This run uses the IHP SG13G2 PDK with a modified .lib file. The gates' delay, capacitance and power values were changed, so the results differ from those of the original IHP SG13G2. The other PDK files (.lef, .gds, wire RC) are unchanged.

<file path="src/rtl/i2c_cmd_sequencer.sv">
// i2c_cmd_sequencer: walks a codec register-write table and issues one 3-byte I2C frame per entry,
// with NACK retries, an inter-frame gap and sticky status. Optional power-up delay: I2C_SEQ_PWRUP_DELAY_EN.
module i2c_cmd_sequencer #(
   parameter int         NUM_CMDS     = 16,
   parameter logic [6:0] DEV_ADDR     = 7'h3B,
   parameter int         GAP_CYCLES   = 100,
   parameter int         MAX_RETRIES  = 3,
   parameter int         PWRUP_CYCLES = 1000
) (
   input  logic        clk_i,
   input  logic        rst_i,
   input  logic        start_i,
   output logic        busy_o,
   output logic        done_o,
   output logic        error_o,
   output logic [7:0]  err_idx_o,
   output logic [7:0]  tbl_addr_o,
   input  logic [23:0] tbl_data_i,
   output logic        m_valid_o,
   input  logic        m_ready_i,
   output logic [6:0]  m_dev_o,
   output logic [23:0] m_data_o,
   input  logic        m_done_i,
   input  logic        m_ack_i
);

   localparam int GAP_W = $clog2(GAP_CYCLES + 1);
   localparam int RTY_W = (MAX_RETRIES > 0) ? $clog2(MAX_RETRIES + 1) : 1;

   localparam logic [7:0]       LAST_IDX = 8'(NUM_CMDS - 1);
   localparam logic [GAP_W-1:0] GAP_LAST = GAP_W'(GAP_CYCLES - 1);
   localparam logic [GAP_W-1:0] GAP_ZERO = GAP_W'(32'd0);
   localparam logic [GAP_W-1:0] GAP_ONE  = GAP_W'(32'd1);
   localparam logic [RTY_W-1:0] RTY_MAX  = RTY_W'(MAX_RETRIES);
   localparam logic [RTY_W-1:0] RTY_ZERO = RTY_W'(32'd0);
   localparam logic [RTY_W-1:0] RTY_ONE  = RTY_W'(32'd1);

   if (NUM_CMDS < 1 || NUM_CMDS > 256 || GAP_CYCLES < 1 || MAX_RETRIES < 0 || PWRUP_CYCLES < 1) begin : g_bad_params
      $error("i2c_cmd_sequencer: parameter out of range");
   end

`ifdef I2C_SEQ_PWRUP_DELAY_EN
   localparam int PWR_W = $clog2(PWRUP_CYCLES + 1);
   localparam logic [PWR_W-1:0] PWR_LAST = PWR_W'(PWRUP_CYCLES - 1);
   localparam logic [PWR_W-1:0] PWR_ZERO = PWR_W'(32'd0);
   localparam logic [PWR_W-1:0] PWR_ONE  = PWR_W'(32'd1);
   logic [PWR_W-1:0] pwr_r, pwr_s;
`endif

   typedef enum logic [3:0] {
      ST_IDLE      = 4'd0,
      ST_FETCH     = 4'd1,
      ST_LATCH     = 4'd2,
      ST_ISSUE     = 4'd3,
      ST_WAIT_DONE = 4'd4,
      ST_GAP       = 4'd5,
      ST_DONE      = 4'd6,
      ST_ERROR     = 4'd7
`ifdef I2C_SEQ_PWRUP_DELAY_EN
      , ST_PWRUP   = 4'd8
`endif
   } state_t;

   state_t           state_r, state_s;
   logic [7:0]       idx_r, idx_s;
   logic [RTY_W-1:0] rty_r, rty_s;
   logic [GAP_W-1:0] gap_r, gap_s;
   logic             busy_r, busy_s;
   logic             done_r, done_s;
   logic             error_r, error_s;
   logic [7:0]       err_idx_r, err_idx_s;
   logic [7:0]       tbl_addr_r, tbl_addr_s;
   logic             m_valid_r, m_valid_s;
   logic [23:0]      m_data_r, m_data_s;

   // state and datapath registers, all cleared by the synchronous reset
   always_ff @(posedge clk_i) begin
      if (rst_i) begin
         state_r    <= ST_IDLE;
         idx_r      <= 8'd0;
         rty_r      <= RTY_ZERO;
         gap_r      <= GAP_ZERO;
         busy_r     <= 1'b0;
         done_r     <= 1'b0;
         error_r    <= 1'b0;
         err_idx_r  <= 8'd0;
         tbl_addr_r <= 8'd0;
         m_valid_r  <= 1'b0;
         m_data_r   <= 24'd0;
`ifdef I2C_SEQ_PWRUP_DELAY_EN
         pwr_r      <= PWR_ZERO;
`endif
      end else begin
         state_r    <= state_s;
         idx_r      <= idx_s;
         rty_r      <= rty_s;
         gap_r      <= gap_s;
         busy_r     <= busy_s;
         done_r     <= done_s;
         error_r    <= error_s;
         err_idx_r  <= err_idx_s;
         tbl_addr_r <= tbl_addr_s;
         m_valid_r  <= m_valid_s;
         m_data_r   <= m_data_s;
`ifdef I2C_SEQ_PWRUP_DELAY_EN
         pwr_r      <= pwr_s;
`endif
      end
   end

   // next-state and next-output logic; every register holds unless a state changes it
   always_comb begin
      state_s    = state_r;
      idx_s      = idx_r;
      rty_s      = rty_r;
      gap_s      = gap_r;
      busy_s     = busy_r;
      done_s     = done_r;
      error_s    = error_r;
      err_idx_s  = err_idx_r;
      tbl_addr_s = tbl_addr_r;
      m_valid_s  = m_valid_r;
      m_data_s   = m_data_r;
`ifdef I2C_SEQ_PWRUP_DELAY_EN
      pwr_s      = pwr_r;
`endif
      case (state_r)
         ST_IDLE, ST_DONE, ST_ERROR: begin
            if (start_i) begin
               done_s     = 1'b0;
               error_s    = 1'b0;
               err_idx_s  = 8'd0;
               idx_s      = 8'd0;
               rty_s      = RTY_ZERO;
               busy_s     = 1'b1;
               tbl_addr_s = 8'd0;
`ifdef I2C_SEQ_PWRUP_DELAY_EN
               pwr_s      = PWR_ZERO;
               state_s    = ST_PWRUP;
`else
               state_s    = ST_FETCH;
`endif
            end else begin
               state_s = state_r;
            end
         end
`ifdef I2C_SEQ_PWRUP_DELAY_EN
         ST_PWRUP: begin
            if (pwr_r == PWR_LAST) begin
               state_s = ST_FETCH;
            end else begin
               pwr_s = pwr_r + PWR_ONE;
            end
         end
`endif
         ST_FETCH: begin
            state_s = ST_LATCH;
         end
         // ROM data for tbl_addr_o is valid one cycle after FETCH
         ST_LATCH: begin
            m_data_s  = tbl_data_i;
            m_valid_s = 1'b1;
            state_s   = ST_ISSUE;
         end
         ST_ISSUE: begin
            if (m_ready_i) begin
               m_valid_s = 1'b0;
               state_s   = ST_WAIT_DONE;
            end else begin
               m_valid_s = 1'b1;
            end
         end
         ST_WAIT_DONE: begin
            if (m_done_i) begin
               gap_s = GAP_ZERO;
               if (m_ack_i) begin
                  rty_s   = RTY_ZERO;
                  state_s = ST_GAP;
               end else if (rty_r < RTY_MAX) begin
                  rty_s   = rty_r + RTY_ONE;
                  state_s = ST_GAP;
               end else begin
                  err_idx_s = idx_r;
                  error_s   = 1'b1;
                  busy_s    = 1'b0;
                  state_s   = ST_ERROR;
               end
            end else begin
               state_s = ST_WAIT_DONE;
            end
         end
         // a non-zero retry count means the last frame was NACKed and is re-issued as latched
         ST_GAP: begin
            if (gap_r == GAP_LAST) begin
               if (rty_r != RTY_ZERO) begin
                  m_valid_s = 1'b1;
                  state_s   = ST_ISSUE;
               end else if (idx_r == LAST_IDX) begin
                  done_s  = 1'b1;
                  busy_s  = 1'b0;
                  state_s = ST_DONE;
               end else begin
                  idx_s      = idx_r + 8'd1;
                  tbl_addr_s = idx_r + 8'd1;
                  state_s    = ST_FETCH;
               end
            end else begin
               gap_s = gap_r + GAP_ONE;
            end
         end
         default: begin
            state_s   = ST_IDLE;
            busy_s    = 1'b0;
            m_valid_s = 1'b0;
         end
      endcase
   end

   assign busy_o     = busy_r;
   assign done_o     = done_r;
   assign error_o    = error_r;
   assign err_idx_o  = err_idx_r;
   assign tbl_addr_o = tbl_addr_r;
   assign m_valid_o  = m_valid_r;
   assign m_data_o   = m_data_r;
   assign m_dev_o    = DEV_ADDR;

endmodule

</file>
<file path="config.mk">
export PLATFORM = ihp-sg13g2
export DESIGN_NAME = i2c_cmd_sequencer
export DESIGN_NICKNAME = d
export VERILOG_FILES = /design/src/rtl/i2c_cmd_sequencer.sv
export SDC_FILE = /design/constraint.sdc
export NUM_CORES = 1
export LEC_CHECK = 0
export ABC_CLOCK_PERIOD_IN_PS = 2600
export BUFFER_PORTS_ARGS = -buffer_cell sg13g2_buf_2
export CORE_MARGIN = 20
export CORE_UTILIZATION = 55
export CTS_CLUSTER_DIAMETER = 120
export DETAILED_ROUTE_END_ITERATION = 8
export LIB_FILES = /design/modified/sg13g2_stdcell_typ_1p20V_25C.lib
export PLACE_DENSITY = 0.83
export SLEW_MARGIN = 20
export SYNTH_ARGS = -nofsm -noshare
export SYNTH_HDL_FRONTEND = slang
export SYNTH_SLANG_ARGS = --single-unit
</file>
<file path="constraint.sdc">
create_clock -name clk_i -period 2.6 [get_ports clk_i]
set_clock_uncertainty 0.15 [all_clocks]
set_input_delay 0.78 -clock clk_i [delete_from_list [all_inputs] [get_ports clk_i]]
set_output_delay 0.78 -clock clk_i [all_outputs]
set_load 0.02 [all_outputs]
</file>
<file path="ihp-sg13g2_excerpts/config.mk">
# Excerpt of ihp-sg13g2/config.mk
# A value set with ?= is a default, which the design's own settings replace.
export DONT_USE_CELLS += \
sg13g2_lgcp_1 \
sg13g2_sighold \
sg13g2_slgcp_1 \
sg13g2_dfrbp_2
export IO_PLACER_V ?= Metal2
export IO_PLACER_H ?= Metal3
export MIN_ROUTING_LAYER    ?= Metal2
export MAX_ROUTING_LAYER    ?= Metal5
</file>
<file path="ihp-sg13g2_excerpts/tech.lef">
# Excerpt of ihp-sg13g2/lef/sg13g2_tech.lef
LAYER Metal1
  TYPE ROUTING ;
  DIRECTION HORIZONTAL ;
  PITCH 0.42 ;
  WIDTH 0.16 ;
END Metal1
LAYER Metal2
  TYPE ROUTING ;
  DIRECTION VERTICAL ;
  PITCH 0.48 ;
  WIDTH 0.20 ;
END Metal2
LAYER Metal3
  TYPE ROUTING ;
  DIRECTION HORIZONTAL ;
  PITCH 0.42 ;
  WIDTH 0.20 ;
END Metal3
LAYER Metal4
  TYPE ROUTING ;
  DIRECTION VERTICAL ;
  PITCH 0.48 ;
  WIDTH 0.20 ;
END Metal4
LAYER Metal5
  TYPE ROUTING ;
  DIRECTION HORIZONTAL ;
  PITCH 0.42 ;
  WIDTH 0.20 ;
END Metal5
# Excerpt of ihp-sg13g2/lef/sg13g2_stdcell.lef
SITE CoreSite
  CLASS CORE ;
  SIZE 0.48 BY 3.78 ;
END CoreSite
</file>
<file path="ihp-sg13g2_excerpts/setRC.tcl">
# Excerpt of ihp-sg13g2/setRC.tcl
# kohm/um and pF/um, for estimates until the routed wires are extracted.
set_layer_rc -layer Metal2 -resistance 2.53519E-03 -capacitance 1.69121E-04
set_layer_rc -layer Metal3 -resistance 1.54329E-03 -capacitance 1.82832E-04
set_layer_rc -layer Metal4 -resistance 6.31424E-04 -capacitance 1.66454E-04
set_layer_rc -layer Metal5 -resistance 6.84051E-04 -capacitance 8.57431E-05
set_wire_rc -signal -resistance 2.07259E-03 -capacitance 1.73072E-04
set_wire_rc -clock -resistance 2.48603E-03 -capacitance 1.44812E-04
</file>
<file path="ihp-sg13g2_excerpts/modified/cells.lib">
/* Modified .lib (not the original IHP SG13G2 values) */
/* Excerpt of the modified library that the flow read. It holds, for a selection of cell families,
   the type with the most total area after synthesis of run 1. Some cells of the worst setup path
   after layout of run 1 are included. Delay tables are given for some arcs of that path, cut to the
   rows and columns near its slews and loads. Where several tables fit an arc's edges, the slowest
   sets its delay; tables that set no delay on this path are left out. Further tables are examples,
   with their first few index points only. Everything else is left out. */
/* /design/modified/sg13g2_stdcell_typ_1p20V_25C.lib (modified) */
library (sg13g2_stdcell_typ_1p20V_25C) {
  delay_model : table_lookup;
  capacitive_load_unit (1,pf);
  leakage_power_unit : "1pW";
  time_unit : "1ns";
  voltage_unit : "1V";
  input_threshold_pct_fall : 50;
  input_threshold_pct_rise : 50;
  nom_voltage : 1.2;
  output_threshold_pct_fall : 50;
  output_threshold_pct_rise : 50;
  slew_lower_threshold_pct_fall : 20;
  slew_lower_threshold_pct_rise : 20;
  slew_upper_threshold_pct_fall : 80;
  slew_upper_threshold_pct_rise : 80;
  power_lut_template (POWER_7x7ds1) {
    variable_1 : input_transition_time;
    variable_2 : total_output_net_capacitance;
  }
  lu_table_template (TIMING_DELAY_7x7ds1) {
    variable_1 : input_net_transition;
    variable_2 : total_output_net_capacitance;
  }
  power_lut_template (passive_POWER_7x1ds1) {
    variable_1 : input_transition_time;
  }
  cell (sg13g2_a21oi_1) {
    area : 9.072;
    cell_leakage_power : 183.163;
    pin (Y) {
      direction : "output";
      function : "!((A1*A2)+B1)";
      max_capacitance : 0.3;
      internal_power () {
        related_pin : "B1";
        rise_power (POWER_7x7ds1) {
          index_1 ("0.0186, 0.0966");
          index_2 ("0.001, 0.0234");
          values ( \
            "0.00194021, 0.00232732", \
            "0.00188878, 0.00211201" \
          );
        }
      }
    }
    pin (A1) {
      direction : "input";
      capacitance : 0.00316462;
      rise_capacitance : 0.00313522;
      fall_capacitance : 0.00319402;
    }
    pin (A2) {
      direction : "input";
      capacitance : 0.00320196;
      rise_capacitance : 0.00325061;
      fall_capacitance : 0.00315332;
    }
    pin (B1) {
      direction : "input";
      capacitance : 0.0030222;
      rise_capacitance : 0.00309624;
      fall_capacitance : 0.00294818;
    }
  }
  cell (sg13g2_a22oi_1) {
    area : 10.8486;
    pin (Y) {
      direction : "output";
      function : "!((A1*A2)+(B1*B2))";
      max_capacitance : 0.3;
      timing () {
        related_pin : "B1";
        timing_sense : negative_unate;
        timing_type : combinational;
        when : "(A1 * !A2)";
        cell_rise (TIMING_DELAY_7x7ds1) {
          index_1 ("0.0186, 0.0966");
          index_2 ("0.001, 0.0234");
          values ( \
            "0.0336372, 0.111678", \
            "0.0516802, 0.132884" \
          );
        }
      }
    }
    pin (A1) {
      direction : "input";
      capacitance : 0.00325879;
      rise_capacitance : 0.0032346;
      fall_capacitance : 0.00328298;
    }
    pin (A2) {
      direction : "input";
      capacitance : 0.00325047;
      rise_capacitance : 0.00330441;
      fall_capacitance : 0.00319655;
    }
    pin (B1) {
      direction : "input";
      capacitance : 0.00318976;
      rise_capacitance : 0.0033338;
      fall_capacitance : 0.00304573;
    }
    pin (B2) {
      direction : "input";
      capacitance : 0.00316616;
      rise_capacitance : 0.00323273;
      fall_capacitance : 0.0030996;
    }
  }
  cell (sg13g2_and2_1) {
    area : 9.072;
    cell_leakage_power : 334.392;
    pin (X) {
      direction : "output";
      function : "(A*B)";
      max_capacitance : 0.3;
      timing () {
        related_pin : "A";
        timing_sense : positive_unate;
        timing_type : combinational;
        cell_rise (TIMING_DELAY_7x7ds1) {
          index_1 ("0.0186, 0.0966, 0.174");
          index_2 ("0.001, 0.0234");
          values ( \
            "0.0371266, 0.0756459", \
            "0.0551528, 0.0942172", \
            "0.0669822, 0.106509" \
          );
        }
      }
    }
    pin (A) {
      direction : "input";
      capacitance : 0.00239001;
      rise_capacitance : 0.00239171;
      fall_capacitance : 0.0023883;
    }
    pin (B) {
      direction : "input";
      capacitance : 0.00238395;
      rise_capacitance : 0.00243413;
      fall_capacitance : 0.00233378;
    }
  }
  cell (sg13g2_buf_1) {
    area : 7.2576;
    cell_leakage_power : 162.166;
    pin (X) {
      direction : "output";
      function : "A";
      max_capacitance : 0.3;
      timing () {
        related_pin : "A";
        timing_sense : positive_unate;
        timing_type : combinational;
        cell_rise (TIMING_DELAY_7x7ds1) {
          index_1 ("0.0966, 0.174, 0.3294");
          index_2 ("0.0234, 0.039, 0.0648");
          values ( \
            "0.0805831, 0.104152, 0.142933", \
            "0.0922207, 0.115745, 0.154591", \
            "0.10946, 0.13294, 0.17161" \
          );
        }
      }
    }
    pin (A) {
      direction : "input";
      capacitance : 0.00258026;
      rise_capacitance : 0.00261371;
      fall_capacitance : 0.00254682;
    }
  }
  cell (sg13g2_buf_2) {
    area : 9.072;
    pin (X) {
      direction : "output";
      function : "A";
      max_capacitance : 0.6;
      timing () {
        related_pin : "A";
        timing_sense : positive_unate;
        timing_type : combinational;
        cell_fall (TIMING_DELAY_7x7ds1) {
          index_1 ("0.0186, 0.0966");
          index_2 ("0.001, 0.0468, 0.078");
          values ( \
            "0.0329658, 0.0661867, 0.0851612", \
            "0.0525575, 0.0864805, 0.105501" \
          );
        }
      }
    }
    pin (A) {
      direction : "input";
      capacitance : 0.00298596;
      rise_capacitance : 0.00303582;
      fall_capacitance : 0.00293609;
    }
  }
  cell (sg13g2_dfrbpq_1) {
    area : 48.9888;
    cell_leakage_power : 1031.24;
    pin (Q) {
      direction : "output";
      function : "IQ";
      max_capacitance : 0.3;
      timing () {
        related_pin : "CLK";
        timing_sense : non_unate;
        timing_type : rising_edge;
        cell_rise (TIMING_DELAY_7x7ds1) {
          index_1 ("0.0186, 0.0966, 0.174");
          index_2 ("0.001, 0.0234, 0.039");
          values ( \
            "0.0953503, 0.135149, 0.161572", \
            "0.118269, 0.158418, 0.184912", \
            "0.133927, 0.174003, 0.200489" \
          );
        }
      }
    }
    pin (CLK) {
      direction : "input";
      capacitance : 0.00365598;
      rise_capacitance : 0.00391954;
      fall_capacitance : 0.00334848;
      internal_power () {
        rise_power (passive_POWER_7x1ds1) {
          index_1 ("0.0186, 0.0966");
          values ( \
            "0.012041, 0.0116199" \
          );
        }
      }
    }
    pin (D) {
      direction : "input";
      capacitance : 0.0018739;
      rise_capacitance : 0.00186058;
      fall_capacitance : 0.00188723;
    }
    pin (RESET_B) {
      direction : "input";
      capacitance : 0.00671439;
      rise_capacitance : 0.0067275;
      fall_capacitance : 0.00670346;
    }
    ff (IQ,IQN) {
      clear : "RESET_B'";
      clocked_on : "CLK";
      next_state : "D";
    }
  }
  cell (sg13g2_inv_1) {
    area : 5.4432;
    cell_leakage_power : 114.036;
    pin (Y) {
      direction : "output";
      function : "!(A)";
      max_capacitance : 0.3;
      timing () {
        related_pin : "A";
        timing_sense : negative_unate;
        timing_type : combinational;
        cell_rise (TIMING_DELAY_7x7ds1) {
          index_1 ("0.0186, 0.0966, 0.174");
          index_2 ("0.001, 0.0234, 0.039");
          values ( \
            "0.0176856, 0.0730113, 0.110198", \
            "0.0342567, 0.109546, 0.148214", \
            "0.042535, 0.138486, 0.181664" \
          );
        }
      }
    }
    pin (A) {
      direction : "input";
      capacitance : 0.00318287;
      rise_capacitance : 0.00324031;
      fall_capacitance : 0.00312544;
    }
  }
  cell (sg13g2_mux2_1) {
    area : 18.144;
    cell_leakage_power : 290.68;
    pin (X) {
      direction : "output";
      function : "(!S*A0)+(S*A1)";
      max_capacitance : 0.3;
      timing () {
        related_pin : "A0";
        timing_sense : positive_unate;
        timing_type : combinational;
        cell_rise (TIMING_DELAY_7x7ds1) {
          index_1 ("0.0186, 0.0966, 0.174");
          index_2 ("0.001, 0.0234");
          values ( \
            "0.049768, 0.0942547", \
            "0.0721395, 0.116836", \
            "0.0873632, 0.132622" \
          );
        }
      }
    }
    pin (A0) {
      direction : "input";
      capacitance : 0.00386496;
      rise_capacitance : 0.00392398;
      fall_capacitance : 0.00380593;
    }
    pin (A1) {
      direction : "input";
      capacitance : 0.00400961;
      rise_capacitance : 0.00406839;
      fall_capacitance : 0.00395082;
    }
    pin (S) {
      direction : "input";
      capacitance : 0.00701993;
      rise_capacitance : 0.00708426;
      fall_capacitance : 0.0069556;
    }
  }
  cell (sg13g2_nand2_1) {
    area : 7.2576;
    cell_leakage_power : 167.366;
    pin (Y) {
      direction : "output";
      function : "!(A*B)";
      max_capacitance : 0.3;
      internal_power () {
        related_pin : "B";
        rise_power (POWER_7x7ds1) {
          index_1 ("0.0186, 0.0966, 0.174");
          index_2 ("0.001, 0.0234, 0.039");
          values ( \
            "0.00143861, 0.00154742, 0.00152922", \
            "0.00132611, 0.00144703, 0.00145086", \
            "0.0014119, 0.00140155, 0.00142892" \
          );
        }
      }
    }
    pin (A) {
      direction : "input";
      capacitance : 0.00303023;
      rise_capacitance : 0.00307402;
      fall_capacitance : 0.00298643;
    }
    pin (B) {
      direction : "input";
      capacitance : 0.00312703;
      rise_capacitance : 0.00325083;
      fall_capacitance : 0.00300321;
    }
  }
  cell (sg13g2_nand3b_1) {
    area : 12.7008;
    pin (Y) {
      direction : "output";
      function : "!(!A_N*B*C)";
      max_capacitance : 0.3;
      timing () {
        related_pin : "A_N";
        timing_sense : positive_unate;
        timing_type : combinational;
        cell_fall (TIMING_DELAY_7x7ds1) {
          index_1 ("0.0186, 0.0966, 0.174");
          index_2 ("0.001, 0.0234");
          values ( \
            "0.0639644, 0.179808", \
            "0.0904756, 0.206335", \
            "0.106791, 0.222713" \
          );
        }
      }
    }
    pin (A_N) {
      direction : "input";
      capacitance : 0.00233369;
      rise_capacitance : 0.00236515;
      fall_capacitance : 0.00230222;
    }
    pin (B) {
      direction : "input";
      capacitance : 0.00312174;
      rise_capacitance : 0.00323273;
      fall_capacitance : 0.00301075;
    }
    pin (C) {
      direction : "input";
      capacitance : 0.00313933;
      rise_capacitance : 0.00326671;
      fall_capacitance : 0.00301196;
    }
  }
  cell (sg13g2_nor2_1) {
    area : 7.2576;
    cell_leakage_power : 160.042;
    pin (Y) {
      direction : "output";
      function : "!(A+B)";
      max_capacitance : 0.3;
      timing () {
        related_pin : "B";
        timing_sense : negative_unate;
        timing_type : combinational;
        cell_fall (TIMING_DELAY_7x7ds1) {
          index_1 ("0.0186, 0.0966");
          index_2 ("0.001, 0.0234");
          values ( \
            "0.0109693, 0.0368703", \
            "0.0215982, 0.0598905" \
          );
        }
      }
    }
    pin (A) {
      direction : "input";
      capacitance : 0.00270621;
      rise_capacitance : 0.00268084;
      fall_capacitance : 0.00273157;
    }
    pin (B) {
      direction : "input";
      capacitance : 0.00259796;
      rise_capacitance : 0.00266357;
      fall_capacitance : 0.00253235;
    }
  }
  cell (sg13g2_nor4_1) {
    area : 10.8864;
    pin (Y) {
      direction : "output";
      function : "!(A+B+C+D)";
      max_capacitance : 0.3;
      timing () {
        related_pin : "D";
        timing_sense : negative_unate;
        timing_type : combinational;
        cell_rise (TIMING_DELAY_7x7ds1) {
          index_1 ("0.0186, 0.0966");
          index_2 ("0.001, 0.0234, 0.039, 0.0648");
          values ( \
            "0.0356412, 0.170342, 0.262046, 0.41356", \
            "0.0478702, 0.18308, 0.275213, 0.427202" \
          );
        }
      }
    }
    pin (A) {
      direction : "input";
      capacitance : 0.00265821;
      rise_capacitance : 0.00262764;
      fall_capacitance : 0.00268877;
    }
    pin (B) {
      direction : "input";
      capacitance : 0.00267267;
      rise_capacitance : 0.00266454;
      fall_capacitance : 0.00268079;
    }
    pin (C) {
      direction : "input";
      capacitance : 0.00264537;
      rise_capacitance : 0.00265769;
      fall_capacitance : 0.00263305;
    }
    pin (D) {
      direction : "input";
      capacitance : 0.00252101;
      rise_capacitance : 0.00260277;
      fall_capacitance : 0.00243925;
    }
  }
  cell (sg13g2_o21ai_1) {
    area : 9.072;
    cell_leakage_power : 222.886;
    pin (Y) {
      direction : "output";
      function : "!((A1+A2)*B1)";
      max_capacitance : 0.3;
      timing () {
        related_pin : "A1";
        timing_sense : negative_unate;
        timing_type : combinational;
        cell_rise (TIMING_DELAY_7x7ds1) {
          index_1 ("0.0186, 0.0966");
          index_2 ("0.001, 0.0234");
          values ( \
            "0.0601573, 0.201264", \
            "0.0858135, 0.230429" \
          );
        }
      }
    }
    pin (A1) {
      direction : "input";
      capacitance : 0.00350641;
      rise_capacitance : 0.00360275;
      fall_capacitance : 0.00341008;
    }
    pin (A2) {
      direction : "input";
      capacitance : 0.00347422;
      rise_capacitance : 0.00366864;
      fall_capacitance : 0.00327981;
    }
    pin (B1) {
      direction : "input";
      capacitance : 0.00333802;
      rise_capacitance : 0.0034316;
      fall_capacitance : 0.00324443;
    }
  }
  cell (sg13g2_or3_1) {
    area : 12.7008;
    cell_leakage_power : 192.638;
    pin (X) {
      direction : "output";
      function : "(A+B+C)";
      max_capacitance : 0.3;
      timing () {
        related_pin : "A";
        timing_sense : positive_unate;
        timing_type : combinational;
        cell_rise (TIMING_DELAY_7x7ds1) {
          index_1 ("0.0186, 0.0966");
          index_2 ("0.001, 0.0234");
          values ( \
            "0.0387338, 0.0793182", \
            "0.0632652, 0.104086" \
          );
        }
      }
    }
    pin (A) {
      direction : "input";
      capacitance : 0.00316496;
      rise_capacitance : 0.00317787;
      fall_capacitance : 0.00315207;
    }
    pin (B) {
      direction : "input";
      capacitance : 0.00308371;
      rise_capacitance : 0.00312854;
      fall_capacitance : 0.00303887;
    }
    pin (C) {
      direction : "input";
      capacitance : 0.00293176;
      rise_capacitance : 0.00304926;
      fall_capacitance : 0.00281427;
    }
  }
  cell (sg13g2_tiehi) {
    area : 7.2576;
    cell_leakage_power : 103.358;
    pin (L_HI) {
      direction : "output";
      function : "1";
    }
  }
}
</file>
# results with the modified .lib
# The excerpt's cells in the synthesized netlist of run 1
# synth_cell_usage
cell,count,area_um2
dfrbpq_1,56,2743.4
nand2_1,60,435.5
a21oi_1,44,399.2
nor2_1,33,239.5
o21ai_1,21,190.5
buf_1,24,174.2
a22oi_1,11,119.3
and2_1,9,81.6
nor4_1,6,65.3
inv_1,10,54.4
nand3b_1,4,50.8
or3_1,3,38.1
mux2_1,2,36.3
buf_2,2,18.1
tiehi,1,7.3
types not in the excerpt (16),62,655.0
all cells,348,5308.5

# Cell delays on the worst setup path of the routed design of run 1
# Loads are pin plus wire capacitance. Wire resistance can move a delay away from a plain table lookup.
# layout_launch
kind,input-to-reg
port_arrival_ns,0.7800
# layout_arcs
cell,arc,edge_in_out,input_wire_delay_ns,in_slew_ns,output_load_pF,cell_delay_ns,t_out_ns
buf_2,A to X,fall to fall,0.0000,0.0001,0.0150,0.0383,0.8183
nand3b_1,A_N to Y,fall to fall,0.0002,0.0186,0.0029,0.0740,0.8925
nor4_1,D to Y,fall to rise,0.0000,0.0495,0.0248,0.1834,1.0760
buf_1,A to X,rise to rise,0.0003,0.2272,0.0370,0.1183,1.1946
nor2_1,A to Y,rise to fall,0.0002,0.0848,0.0402,0.0776,1.2724
a22oi_1,B1 to Y,fall to rise,0.0005,0.0691,0.0057,0.0620,1.3349
nor2_1,B to Y,rise to fall,0.0001,0.0538,0.0025,0.0178,1.3528
# layout_path_end
arrival_ns,1.3528
required_ns,2.5043
setup_slack_ns,1.1515

# results with the modified .lib
==> results of run 1 <==
layout make-up:
cell class              instances  area, µm²
fillers                       473       2750
flip-flops and latches         56       2740
multi-input cells             251       2270
repair buffers                 98        844
tie cells                      63        457
clock buffers                   9        131
inverters                      11       61.7
layout by cell type (no fill, tap or decap), types with 4 or more instances in the layout:
cell type,count
sg13g2_nor3_1,13
sg13g2_a221oi_1,5
sg13g2_nand3_1,10
sg13g2_o21ai_1,21
sg13g2_buf_2,73
sg13g2_a22oi_1,11
sg13g2_nand2_1,60
sg13g2_tiehi,61
sg13g2_nand3b_1,4
sg13g2_a21oi_1,44
sg13g2_and2_1,9
sg13g2_nor2_1,33
sg13g2_nand2b_1,7
sg13g2_inv_1,10
sg13g2_nor2b_1,4
sg13g2_nor4_1,6
sg13g2_dfrbpq_1,56
sg13g2_buf_1,25
sg13g2_nand4_1,7
sg13g2_buf_4,9
logic make-up (layout without fill, tap and decap cells):
logic type | Yosys count | in the layout | synth area share [%]
other | 2 | 63 | 0.273
and+or+nand+nor | 167 | 167 | 27.1
DFF | 56 | 56 | 51.7
AOI/OAI and AO/OA | 82 | 82 | 15.0
muxes | 2 | 2 | 0.684
buffers and inverters | 39 | 118 | 5.33
state kept, by name, indices dropped and copies added (netlist names):
signal,count
m_data_o,24
err_idx_o,8
tbl_addr_o,8
gap_r,7
state_r,3
rty_r,2
busy_o,1
done_o,1
error_o,1
m_valid_o,1
worst min-delay path: stages, from the launching register on:
cell	delay (ns)
sg13g2_dfrbpq_1	0.11
sg13g2_a21oi_1	0.02
sg13g2_nor3_1	0.02
where the power goes:
part | internal (mW) | total (mW) | switching [mW]
combinational | 0.0700 | 0.215 | 0.145
sequential | 1.32 | 1.34 | 0.0150
clock | 0.137 | 0.345 | 0.208
total | 1.53 | 1.90 | 0.368
worst max-delay path by stage:
stage / startpoint / to / slack, ns / depth (start not counted)
6_report: m_ack_i / err_idx_o[4] / 1.15 / 7
3_5_place_dp: m_ack_i / err_idx_o[4] / 1.03 / 7
2_1_floorplan: m_done_i / rty_r[0] / 1.21 / 4
4_1_cts: m_ack_i / err_idx_o[4] / 1.16 / 7
5_1_grt: m_ack_i / err_idx_o[2] / 1.10 / 7
3_3_place_gp: m_ack_i / err_idx_o[2] / 1.06 / 7
layer usage:
layer   wire (µm)  share of wire, %
Metal2       6160                56
Metal3       4470                41
Metal4        301               2.8
Metal5          0                 0
==> reports/qor.log, run 1 <==
INFO  placed_design  placed_cells_incl_taps=479
INFO  synthesis      synth_area_leaders=sg13g2_dfrbpq_1, sg13g2_nand2_1, sg13g2_a21oi_1, sg13g2_nor2_1, sg13g2_o21ai_1
INFO  clock_tree     cts_hold_repair.buffers=0
INFO  route          drtPass1Iterations=4
INFO  run            drv_cap=0
INFO  cells_and_area flow.area_growth_from_synthesis=22.5%
INFO  setup_path     cpLargestDelayFamily=simple AND/OR/NAND/NOR gates
INFO  sta            report.final.slew_viol_count=0
INFO  setup_path     endpoint_required_time_on_the_critical_path=2.50ns
INFO  synthesis      synth.top_cell.area_share=51.7%
INFO  global_routing grt_max_degree=9
INFO  clock_tree     clk_root_buffer_cell=sg13g2_buf_4
INFO  cells_and_area postLayoutCoreUtil=70.3%
INFO  setup_path     critical_path.reg2reg.startpoint=state_r[1]
INFO  power          power.leakage=354nW
INFO  clock_tree     cts_buffer_depth=2
INFO  power          pwr_density_cell=292nW/µm²
INFO  floorplan      placement_rows=25
INFO  clock_tree     cts.repair_timing.setup_buffer_count=0
INFO  placed_design  place_congestion=0.496
INFO  setup_path     worst_path_most_repeated_cell=sg13g2_nor2_1
INFO  floorplan      die_footprint=19100µm²
INFO  route          drc_errors=0
INFO  global_routing groute.layer.metal2.usage=21.1%
INFO  global_routing grt_util_metal3=11.2%
INFO  power          worst_ir_drop_vdd=0.00453V
INFO  placed_design  placement.io_buffers=73
INFO  sta            finalSetupViolCount=0
INFO  setup_path     worst_path_max_delay_cell=sg13g2_nor4_1
INFO  clock_tree     cts_htree_levels=3
INFO  global_routing via_count_of_the_first_global_routing_pass=2758
INFO  clock_tree     cts_buffers=9
INFO  synthesis      synth_sequential_area_ratio=51.7%
INFO  sta            grt_setup_unrepaired=false
INFO  setup_path     critical_path_peak_fanout=8
INFO  route          vias=2787
INFO  setup_path     endpoint_kind=register
INFO  sta            layout_min_cycle_time=1.45ns
INFO  sta            drv_fanout=0
INFO  floorplan      floorplan.die.width=138µm
INFO  placed_design  pre_cts_slack=1.03ns
INFO  hold_path      whs_endpoint=m_valid_o
INFO  floorplan      pin_count=81
INFO  setup_path     timing.rr.end=tbl_addr_o[3]
INFO  setup_path     crit_path_cell_trace=buf_2, nand3b_1, nor4_1, buf_1, nor2_1, a22oi_1, nor2_1
INFO  route          detailedRoute.firstIterationViolations=249
INFO  cells_and_area drive_above_1_share=17.4%
INFO  synthesis      syn_area=5310µm²
INFO  floorplan      dieHeight=138µm
INFO  outcome        status=completed
INFO  route          wirelength=10.9mm
INFO  route          avg_vias_per_cell=5.71
INFO  global_routing global_route.usage.total=7.75%
INFO  clock_tree     cts_resized=0
INFO  hold_path      holdCritPathClass=reg2reg
INFO  global_routing grt_overflow_total=0
INFO  sta            setup-tns-final=0ns
INFO  synthesis      post_synth_inst_count=348
INFO  cells_and_area antenna-diode-count=0
INFO  route          avgRoutedWirePerCell=22.4µm
INFO  setup_path     slowest_delay=0.18ns
INFO  floorplan      nWellTaps=0
INFO  route          postRouteAntennaNets=0
INFO  setup_path     critical_path_buffer_and_inverter_count=2
INFO  clock_tree     cts.clk_slew.worst_paths=0.03ns
INFO  sta            slew_headroom=90.9%
INFO  synthesis      avgSynthCellArea=15.3µm²
INFO  cells_and_area nets=520
INFO  hold_path      worst_hold_startpoint=m_valid_o
INFO  setup_path     worst_setup_path_start_kind=primary input
INFO  placed_design  dp_hpwl=8.90mm
INFO  sta            finalHoldWorstSlack=0.0181ns
INFO  global_routing first_pass_grt_wire_length=17.3mm
INFO  synthesis      synth-warning-count=1
INFO  global_routing grt_antenna_before_repair=0
INFO  clock_tree     cts_tree=done
INFO  sta            achievable_freq=0.690GHz
INFO  synthesis      synth.most_common_cell=sg13g2_nand2_1
INFO  cells_and_area final_area=6500µm²
INFO  sta            timing_hold_violations_final=0
INFO  setup_path     timing_worst_setup_path_type=in2reg
INFO  floorplan      coreArea=9250µm²
INFO  synthesis      yosys_register_bits=56
INFO  setup_path     worst_case_reg_to_reg_path_depth=8
INFO  synthesis      top_reg_cell_synth=sg13g2_dfrbpq_1
INFO  cells_and_area final_cells=488
INFO  synthesis      yosysUniqueCellTypes=31
INFO  global_routing top_usage_layer=Metal2
INFO  clock_tree     insertion_delay=0.12ns
INFO  power          total_power=1.90mW
INFO  global_routing globalRoutemetal4Util=0%
INFO  sta            postLayoutSetupSlackWorst=1.15ns
INFO  clock_tree     cts.sink_count=56
INFO  setup_path     critPathArrivalTime=1.35ns
INFO  floorplan      floorplan.initialDensity=57.4%
INFO  synthesis      synth_top_area_cell=sg13g2_dfrbpq_1
INFO  hold_path      hold-path-cell-count=2
INFO  sta            post-route-period-util=55.7%
INFO  setup_path     timing.reg2reg.setup_slack=1.50ns
INFO  sta            worst-slew-pin-transition=0.227ns
INFO  synthesis      netlist_top_cells_count=sg13g2_nand2_1, sg13g2_dfrbpq_1, sg13g2_a21oi_1
INFO  placed_design  placement.cell_area=6370µm²
Note: power is estimated with default switching activity, not from simulation.
==> inputs of run 2 (changes only) <==
--- a/config.mk
+++ b/config.mk
@@ -5,14 +5,14 @@
 export SDC_FILE = /design/constraint.sdc
 export NUM_CORES = 1
 export LEC_CHECK = 0
-export ABC_CLOCK_PERIOD_IN_PS = 2600
+export ABC_CLOCK_PERIOD_IN_PS = 1300
 export BUFFER_PORTS_ARGS = -buffer_cell sg13g2_buf_2
 export CORE_MARGIN = 20
-export CORE_UTILIZATION = 55
+export CORE_UTILIZATION = 49
 export CTS_CLUSTER_DIAMETER = 120
 export DETAILED_ROUTE_END_ITERATION = 8
 export LIB_FILES = /design/modified/sg13g2_stdcell_typ_1p20V_25C.lib
-export PLACE_DENSITY = 0.83
+export PLACE_DENSITY = 0.78
 export SLEW_MARGIN = 20
 export SYNTH_ARGS = -nofsm -noshare
 export SYNTH_HDL_FRONTEND = slang
==> constraint.sdc (replaced) <==
create_clock -name clk_i -period 1.3 [get_ports clk_i]
set_clock_uncertainty 0.15 [all_clocks]
set_input_delay 0.39 -clock clk_i [delete_from_list [all_inputs] [get_ports clk_i]]
set_output_delay 0.39 -clock clk_i [all_outputs]
set_load 0.02 [all_outputs]
# results with the modified .lib
==> run 2 against run 1 <==
  * Sequential share of layout area did not move
  * Utilization is 6.5 points lower
  * Clock power increased by 100%
  * Largest cell class unchanged
==> reports/qor.log, run 2 (synthesis results as in run 1) <==
INFO  sta            post-route-period-util=82.1%
INFO  placed_design  placement.cell_area=6370µm² [unchanged]
INFO  setup_path     timing_worst_setup_path_type=reg2reg
INFO  sta            drv_fanout=0 [unchanged]
INFO  route          avg_vias_per_cell=5.64 [-1.2%]
INFO  clock_tree     cts_buffer_depth=2 [unchanged]
INFO  clock_tree     cts.repair_timing.setup_buffer_count=0 [unchanged]
INFO  global_routing grt_max_degree=9 [unchanged]
INFO  clock_tree     clk_root_buffer_cell=sg13g2_buf_4
INFO  route          postRouteAntennaNets=0 [unchanged]
INFO  route          drtPass1Iterations=4 [unchanged]
INFO  power          power.leakage=448nW [+27%]
INFO  setup_path     worst_path_max_delay_cell=sg13g2_o21ai_1
INFO  setup_path     critical_path_buffer_and_inverter_count=1 [-1]
INFO  global_routing grt_antenna_before_repair=0 [unchanged]
INFO  floorplan      coreArea=10200µm² [+10%]
INFO  cells_and_area drive_above_1_share=17.4% [unchanged]
INFO  floorplan      nWellTaps=0 [unchanged]
INFO  route          metal4RoutedLength=346µm [+15%]
INFO  cells_and_area final_area=6500µm² [unchanged]
INFO  cells_and_area antenna-diode-count=0 [unchanged]
INFO  clock_tree     insertion_delay=0.12ns [about the same]
INFO  route          wirelength=11.0mm [+0.66%]
INFO  route          detailedRoute.firstIterationViolations=208 [-16%]
INFO  global_routing first_pass_grt_wire_length=17.7mm [+2.2%]
INFO  global_routing global_route.usage.total=7.37% [-0.38 points]
INFO  setup_path     slowest_delay=0.34ns [+0.16 ns]
INFO  clock_tree     cts_buffers=9 [unchanged]
INFO  setup_path     path_depth=6 [-1]
INFO  floorplan      placement_rows=26 [+4.0%]
INFO  route          avgRoutedWirePerCell=22.5µm [+0.66%]
INFO  floorplan      die_footprint=20800µm² [+8.6%]
INFO  route          drc_errors=0 [unchanged]
INFO  setup_path     cpLargestDelayFamily=compound AO/OA/AOI/OAI gates
INFO  cells_and_area nets=520 [unchanged]
INFO  sta            setup-tns-final=0ns [unchanged]
INFO  setup_path     endpoint=tbl_addr_o[6]
INFO  route          routed-wl-metal3=4.25mm [-4.8%]
INFO  setup_path     critPathArrivalTime=0.96ns [-0.39 ns]
INFO  setup_path     worst_setup_path_start_kind=register
INFO  sta            grt_setup_unrepaired=false
INFO  setup_path     critical_path_peak_fanout=8 [unchanged]
INFO  sta            achievable_freq=0.937GHz
INFO  sta            finalSetupViolCount=0 [unchanged]
INFO  cells_and_area flow.area_growth_from_synthesis=22.5% [unchanged]
INFO  route          vias=2753 [-1.2%]
INFO  floorplan      pin_count=81 [unchanged]
INFO  clock_tree     cts_htree_levels=3 [unchanged]
INFO  placed_design  dp_hpwl=8.77mm [-1.5%]
INFO  clock_tree     cts_hold_repair.buffers=0 [unchanged]
INFO  placed_design  placement.io_buffers=73 [unchanged]
INFO  sta            layout_min_cycle_time=1.07ns
INFO  setup_path     worst_case_reg_to_reg_path_depth=6 [-2]
INFO  cells_and_area layout_commonest_cell=sg13g2_buf_2
INFO  outcome        status=completed
INFO  setup_path     endpoint_required_time_on_the_critical_path=1.20ns [-1.30 ns]
INFO  power          worst_ir_drop_vdd=0.0118V [+160%]
INFO  cells_and_area most-common-layout-cells=sg13g2_buf_2, sg13g2_tiehi, sg13g2_nand2_1
INFO  sta            worst-slew-pin-transition=0.410ns [+0.183 ns]
INFO  global_routing via_count_of_the_first_global_routing_pass=2788 [+1.1%]
INFO  floorplan      dieHeight=144µm [+4.2%]
INFO  sta            slew_headroom=83.6% [-7.3 points]
INFO  run            drv_cap=0 [unchanged]
INFO  placed_design  place_congestion=0.525 [+5.9%]
INFO  setup_path     critical_path.reg2reg.startpoint=state_r[0]
INFO  route          metal2_length=6.40mm [+3.9%]
INFO  power          pwr_density_cell=584nW/µm² [+100%]
INFO  sta            report.final.slew_viol_count=0 [unchanged]
INFO  global_routing grt_overflow_total=0 [unchanged]
INFO  clock_tree     cts.clk_slew.worst_paths=0.03ns [about the same]
INFO  setup_path     endpoint_kind=register
INFO  hold_path      holdCritPathClass=reg2reg
INFO  cells_and_area largest_reg_flops=24 [unchanged]
INFO  sta            timing_hold_violations_final=0 [unchanged]
INFO  setup_path     timing.rr.end=tbl_addr_o[6]
INFO  floorplan      floorplan.initialDensity=52.1% [-5.3 points]
INFO  setup_path     timing.reg2reg.setup_slack=0.23ns [-1.27 ns]
INFO  clock_tree     cts.sink_count=56 [unchanged]
INFO  floorplan      floorplan.die.width=144µm [+4.2%]
INFO  clock_tree     cts_resized=0 [unchanged]
INFO  setup_path     worst_path_most_repeated_cell=sg13g2_o21ai_1
INFO  clock_tree     cts_tree=done
INFO  setup_path     crit_path_cell_trace=nor2b_1, nand2_2, o21ai_1, buf_1, nor3_1, o21ai_1
INFO  setup_path     worst_setup_path_startpoint=state_r[0]
[run 2: report_power, final]
group          internal (mW)  switching [mW]
registers               2.65          0.0277
logic                  0.140           0.294
clock network          0.275           0.417
total                   3.06           0.739
[run 2: worst min-delay path by stage]
stage	endpoint	start	depth (start not counted)	slack (ns)
CTS	m_valid_o	m_valid_o	2	0.02
detailed placement	m_valid_o	m_valid_o	2	0.02
floorplan	rty_r[1]	rty_r[1]	2	0.02
finish	m_valid_o	m_valid_o	2	0.02
global placement	m_valid_o	m_valid_o	2	0.01
global route	m_valid_o	m_valid_o	2	0.03
[run 2: metal layers]
layer / GRT usage, % / share of wire, % / vias up
Metal1: - / - / 1457
Metal2: 20.6 / 58 / 1228
Metal3: 10.2 / 39 / 68
Metal4: 0 / 3.1 / 0
Metal5: 0 / 0 / -
[run 2: final cells by class]
class	instances	area (µm²)
clock buffer	9	131
fill	560	3690
inverter	11	61.7
multi-input combinational	251	2270
sequential	56	2740
tie	63	457
timing repair buffer	98	844
[run 2: through the flow]
stage,power (mW),util [%],hold WS (ns),instances,worst slack [ns]
2_1_floorplan,2.98,-,0.0205,409,0.297
3_3_place_gp,3.11,62.6,0.0115,479,0.184
3_5_place_dp,3.12,62.6,0.0158,479,0.134
4_1_cts,3.82,63.8,0.0207,488,0.244
5_1_grt,3.93,63.8,0.0270,488,0.158
6_report,3.80,63.8,0.0184,488,0.232
[run 2: tightest hold or removal path, delay by kind of cell, from the launching register on]
kind | cells | cell delay [ns]
DFF | 1 | 0.11
and+or+nand+nor | 1 | 0.02
AOI/OAI and AO/OA | 1 | 0.02
==> inputs of run 3 (changes only) <==
--- a/config.mk
+++ b/config.mk
@@ -5,7 +5,7 @@
 export SDC_FILE = /design/constraint.sdc
 export NUM_CORES = 1
 export LEC_CHECK = 0
-export ABC_CLOCK_PERIOD_IN_PS = 1300
+export ABC_CLOCK_PERIOD_IN_PS = 900
 export BUFFER_PORTS_ARGS = -buffer_cell sg13g2_buf_2
 export CORE_MARGIN = 20
 export CORE_UTILIZATION = 49
==> constraint.sdc (replaced) <==
create_clock -name clk_i -period 0.9 [get_ports clk_i]
set_clock_uncertainty 0.15 [all_clocks]
set_input_delay 0.27 -clock clk_i [delete_from_list [all_inputs] [get_ports clk_i]]
set_output_delay 0.27 -clock clk_i [all_outputs]
set_load 0.02 [all_outputs]
# results with the modified .lib
==> run 3 against run 2 <==
  * Sequential power increased by 45%
  * Worst setup slack got worse by 0.20 ns
  * Maximum frequency increased by 23%
  * Power increased by 47%
  * Largest cell class unchanged
  * Wire length increased by 3.7%
  * Die area unchanged
  * Sequential cell count unchanged
  * Register-to-register slack got worse by 0.20 ns
  * Cell area increased by 6.0%
  * Clock-buffer cell count unchanged
  * Combinational power increased by 64%
  * Utilization increased by 3.8 points
==> reports/qor.log, run 3 (synthesis results as in run 1) <==
INFO  outcome        status=completed
INFO  power          pwr_density_cell=811nW/µm² [+39%]
INFO  global_routing first_pass_grt_wire_length=17.9mm [+1.1%]
INFO  cells_and_area drive_above_1_share=18.8% [+1.4 points]
INFO  placed_design  dp_hpwl=9.21mm [+5.0%]
INFO  route          avgRoutedWirePerCell=21.4µm [-4.9%]
INFO  hold_path      hold-path-cell-count=2 [unchanged]
INFO  cells_and_area most-common-layout-cells=sg13g2_buf_2, sg13g2_tiehi, sg13g2_buf_1
INFO  route          drtPass1Iterations=4 [unchanged]
INFO  floorplan      nWellTaps=0 [unchanged]
INFO  clock_tree     clk_root_buffer_cell=sg13g2_buf_4
INFO  clock_tree     cts_hold_repair.buffers=0 [unchanged]
INFO  cells_and_area layout_commonest_cell=sg13g2_buf_2
INFO  floorplan      placement_rows=26 [unchanged]
INFO  route          vias=2887 [+4.9%]
INFO  placed_design  place_congestion=0.527 [+0.42%]
INFO  clock_tree     cts.sink_count=56 [unchanged]
INFO  hold_path      worst_hold_startpoint=m_valid_o
INFO  sta            worst-slew-pin-transition=0.147ns [-0.264 ns]
INFO  global_routing global_route.usage.total=7.48% [+0.11 points]
INFO  sta            finalSetupViolCount=0 [unchanged]
INFO  clock_tree     cts_buffers=9 [unchanged]
INFO  power          worst_ir_drop_vdd=0.0103V [-12%]
INFO  clock_tree     insertion_delay=0.13ns [about the same]
INFO  sta            postLayoutSetupSlackWorst=0.0329ns [-0.200 ns]
INFO  route          detailedRoute.firstIterationViolations=174 [-16%]
INFO  setup_path     critPathArrivalTime=0.76ns [-0.20 ns]
INFO  hold_path      holdCritPathClass=reg2reg
INFO  route          avg_vias_per_cell=5.43 [-3.8%]
INFO  setup_path     timing.rr.end=tbl_addr_o[2]
INFO  sta            achievable_freq=1.15GHz [+23%]
INFO  placed_design  placement.io_buffers=73 [unchanged]
INFO  sta            layout_min_cycle_time=0.867ns [-0.200 ns]
INFO  placed_design  pre_cts_slack=-0.0242ns [-0.158 ns]
INFO  cells_and_area flow.area_growth_from_synthesis=29.8%
INFO  hold_path      whs_endpoint=m_valid_o
INFO  sta            timing_hold_violations_final=0 [unchanged]
INFO  clock_tree     cts_buffer_depth=2 [unchanged]
INFO  cells_and_area nets=564 [+8.5%]
INFO  setup_path     worst_setup_path_start_kind=register
INFO  power          power.leakage=405nW [-9.7%]
INFO  floorplan      coreArea=10200µm² [unchanged]
INFO  floorplan      floorplan.initialDensity=52.1% [unchanged]
INFO  setup_path     worst_case_reg_to_reg_path_depth=7 [+1]
INFO  global_routing grt_overflow_total=0 [unchanged]
INFO  global_routing grt_max_degree=9 [unchanged]
INFO  clock_tree     cts_htree_levels=3 [unchanged]
INFO  floorplan      dieHeight=144µm [unchanged]
INFO  setup_path     critical_path.reg2reg.startpoint=gap_r[4]
INFO  cells_and_area postLayoutCoreUtil=67.6% [+3.8 points]
INFO  global_routing grt_antenna_before_repair=0 [unchanged]
INFO  route          wirelength=11.4mm [+3.7%]
INFO  clock_tree     cts_tree=done
INFO  setup_path     endpoint_kind=register
INFO  clock_tree     cts.clk_slew.worst_paths=0.03ns [about the same]
INFO  route          drc_errors=0 [unchanged]
INFO  run            drv_cap=0 [unchanged]
INFO  setup_path     endpoint_required_time_on_the_critical_path=0.80ns [-0.40 ns]
INFO  setup_path     timing.reg2reg.setup_slack=0.03ns [-0.20 ns]
INFO  sta            drv_fanout=0 [unchanged]
INFO  floorplan      pin_count=81 [unchanged]
INFO  cells_and_area antenna-diode-count=0 [unchanged]
INFO  cells_and_area largest_reg_flops=24 [unchanged]
INFO  setup_path     worst_setup_path_startpoint=gap_r[4]
INFO  sta            report.final.slew_viol_count=0 [unchanged]
INFO  sta            setup-tns-final=0ns [unchanged]
INFO  cells_and_area fill_cells=557 [-0.54%]
INFO  floorplan      floorplan.die.width=144µm [unchanged]
INFO  setup_path     critical_path_peak_fanout=8 [unchanged]
INFO  floorplan      die_footprint=20800µm² [unchanged]
INFO  sta            slew_headroom=94.2% [+11 points]
INFO  setup_path     timing_worst_setup_path_type=reg2reg
INFO  power          total_power=5.59mW [+47%]
INFO  global_routing via_count_of_the_first_global_routing_pass=2857 [+2.5%]
INFO  route          postRouteAntennaNets=0 [unchanged]
INFO  sta            post-route-period-util=96.3% [+14 points]
## run 3: cell types whose count changed in the layout (fill, tap and decap cells not counted)
cell,delta
sg13g2_buf_1,+34
sg13g2_buf_2,+8
sg13g2_buf_4,+1
sg13g2_buf_8,+1
sg13g2_dfrbpq_1,-1
sg13g2_dfrbpq_2,+1
sg13g2_nand2_1,-2
sg13g2_nand2_2,+2
sg13g2_nor4_1,-2
sg13g2_nor4_2,+2
## run 3: metrics by stage
| stage | hold slack (ns) | cell area [µm²] | instances |
|---|---|---|---|
| after global routing | 0.0314 | 6890 | 532 |
| after global placement | 0.0125 | 6690 | 519 |
| after CTS | 0.0198 | 6830 | 528 |
| after detailed placement | 0.0149 | 6690 | 519 |
| after floorplan | 0.0205 | 5750 | 409 |
| final | 0.0194 | 6890 | 532 |
## run 3: layout make-up
class                           instances  area [µm²]  area share [%]
Sequential cell                        56        2750            39.8
Multi-Input combinational cell        251        2300            33.3
Timing Repair Buffer                  142        1200            17.4
Tie cell                               63         457            6.63
Clock buffer                            9         131            1.90
Inverter                               11        61.7           0.895
## run 3: where the power goes
part | internal, mW | switching (mW)
combinational | 0.264 | 0.449
clock | 0.397 | 0.618
sequential | 3.82 | 0.0376
total | 4.48 | 1.10
## run 3: timing repair
item,CTS,global route
endpoints found under the setup margin,1,12
pin swaps,0,7
resized for setup,1,5
setup buffers,0,4
## run 3: layer usage
layer	routed length (µm)	share of wire [%]	up-vias	track usage, %
Metal4	435	3.8	2	0.154
Metal2	6580	58	1270	20.9
Metal5	16	0.14	-	0
Metal1	-	-	1549	-
Metal3	4370	38	66	10.3
## run 3: worst max-delay path, cell delays in order, from the launching register on
cell             delay (ns)
sg13g2_dfrbpq_1        0.11
sg13g2_nand2b_2        0.08
sg13g2_buf_1           0.04
sg13g2_nor4_2          0.09
sg13g2_o21ai_1         0.07
sg13g2_buf_2           0.07
sg13g2_o21ai_1         0.09
sg13g2_nand3_1         0.08
## run 3: worst max-delay path by stage
| stage | slack [ns] | endpoint |
|---|---|---|
| after floorplan | 0.02 | rty_r[0] |
| after global placement | 0.008 | rty_r[0] |
| after detailed placement | -0.02 | tbl_addr_o[7] |
| after CTS | 0.008 | gap_r[1] |
| after global routing | -0.001 | tbl_addr_o[7] |
| final | 0.03 | tbl_addr_o[2] |
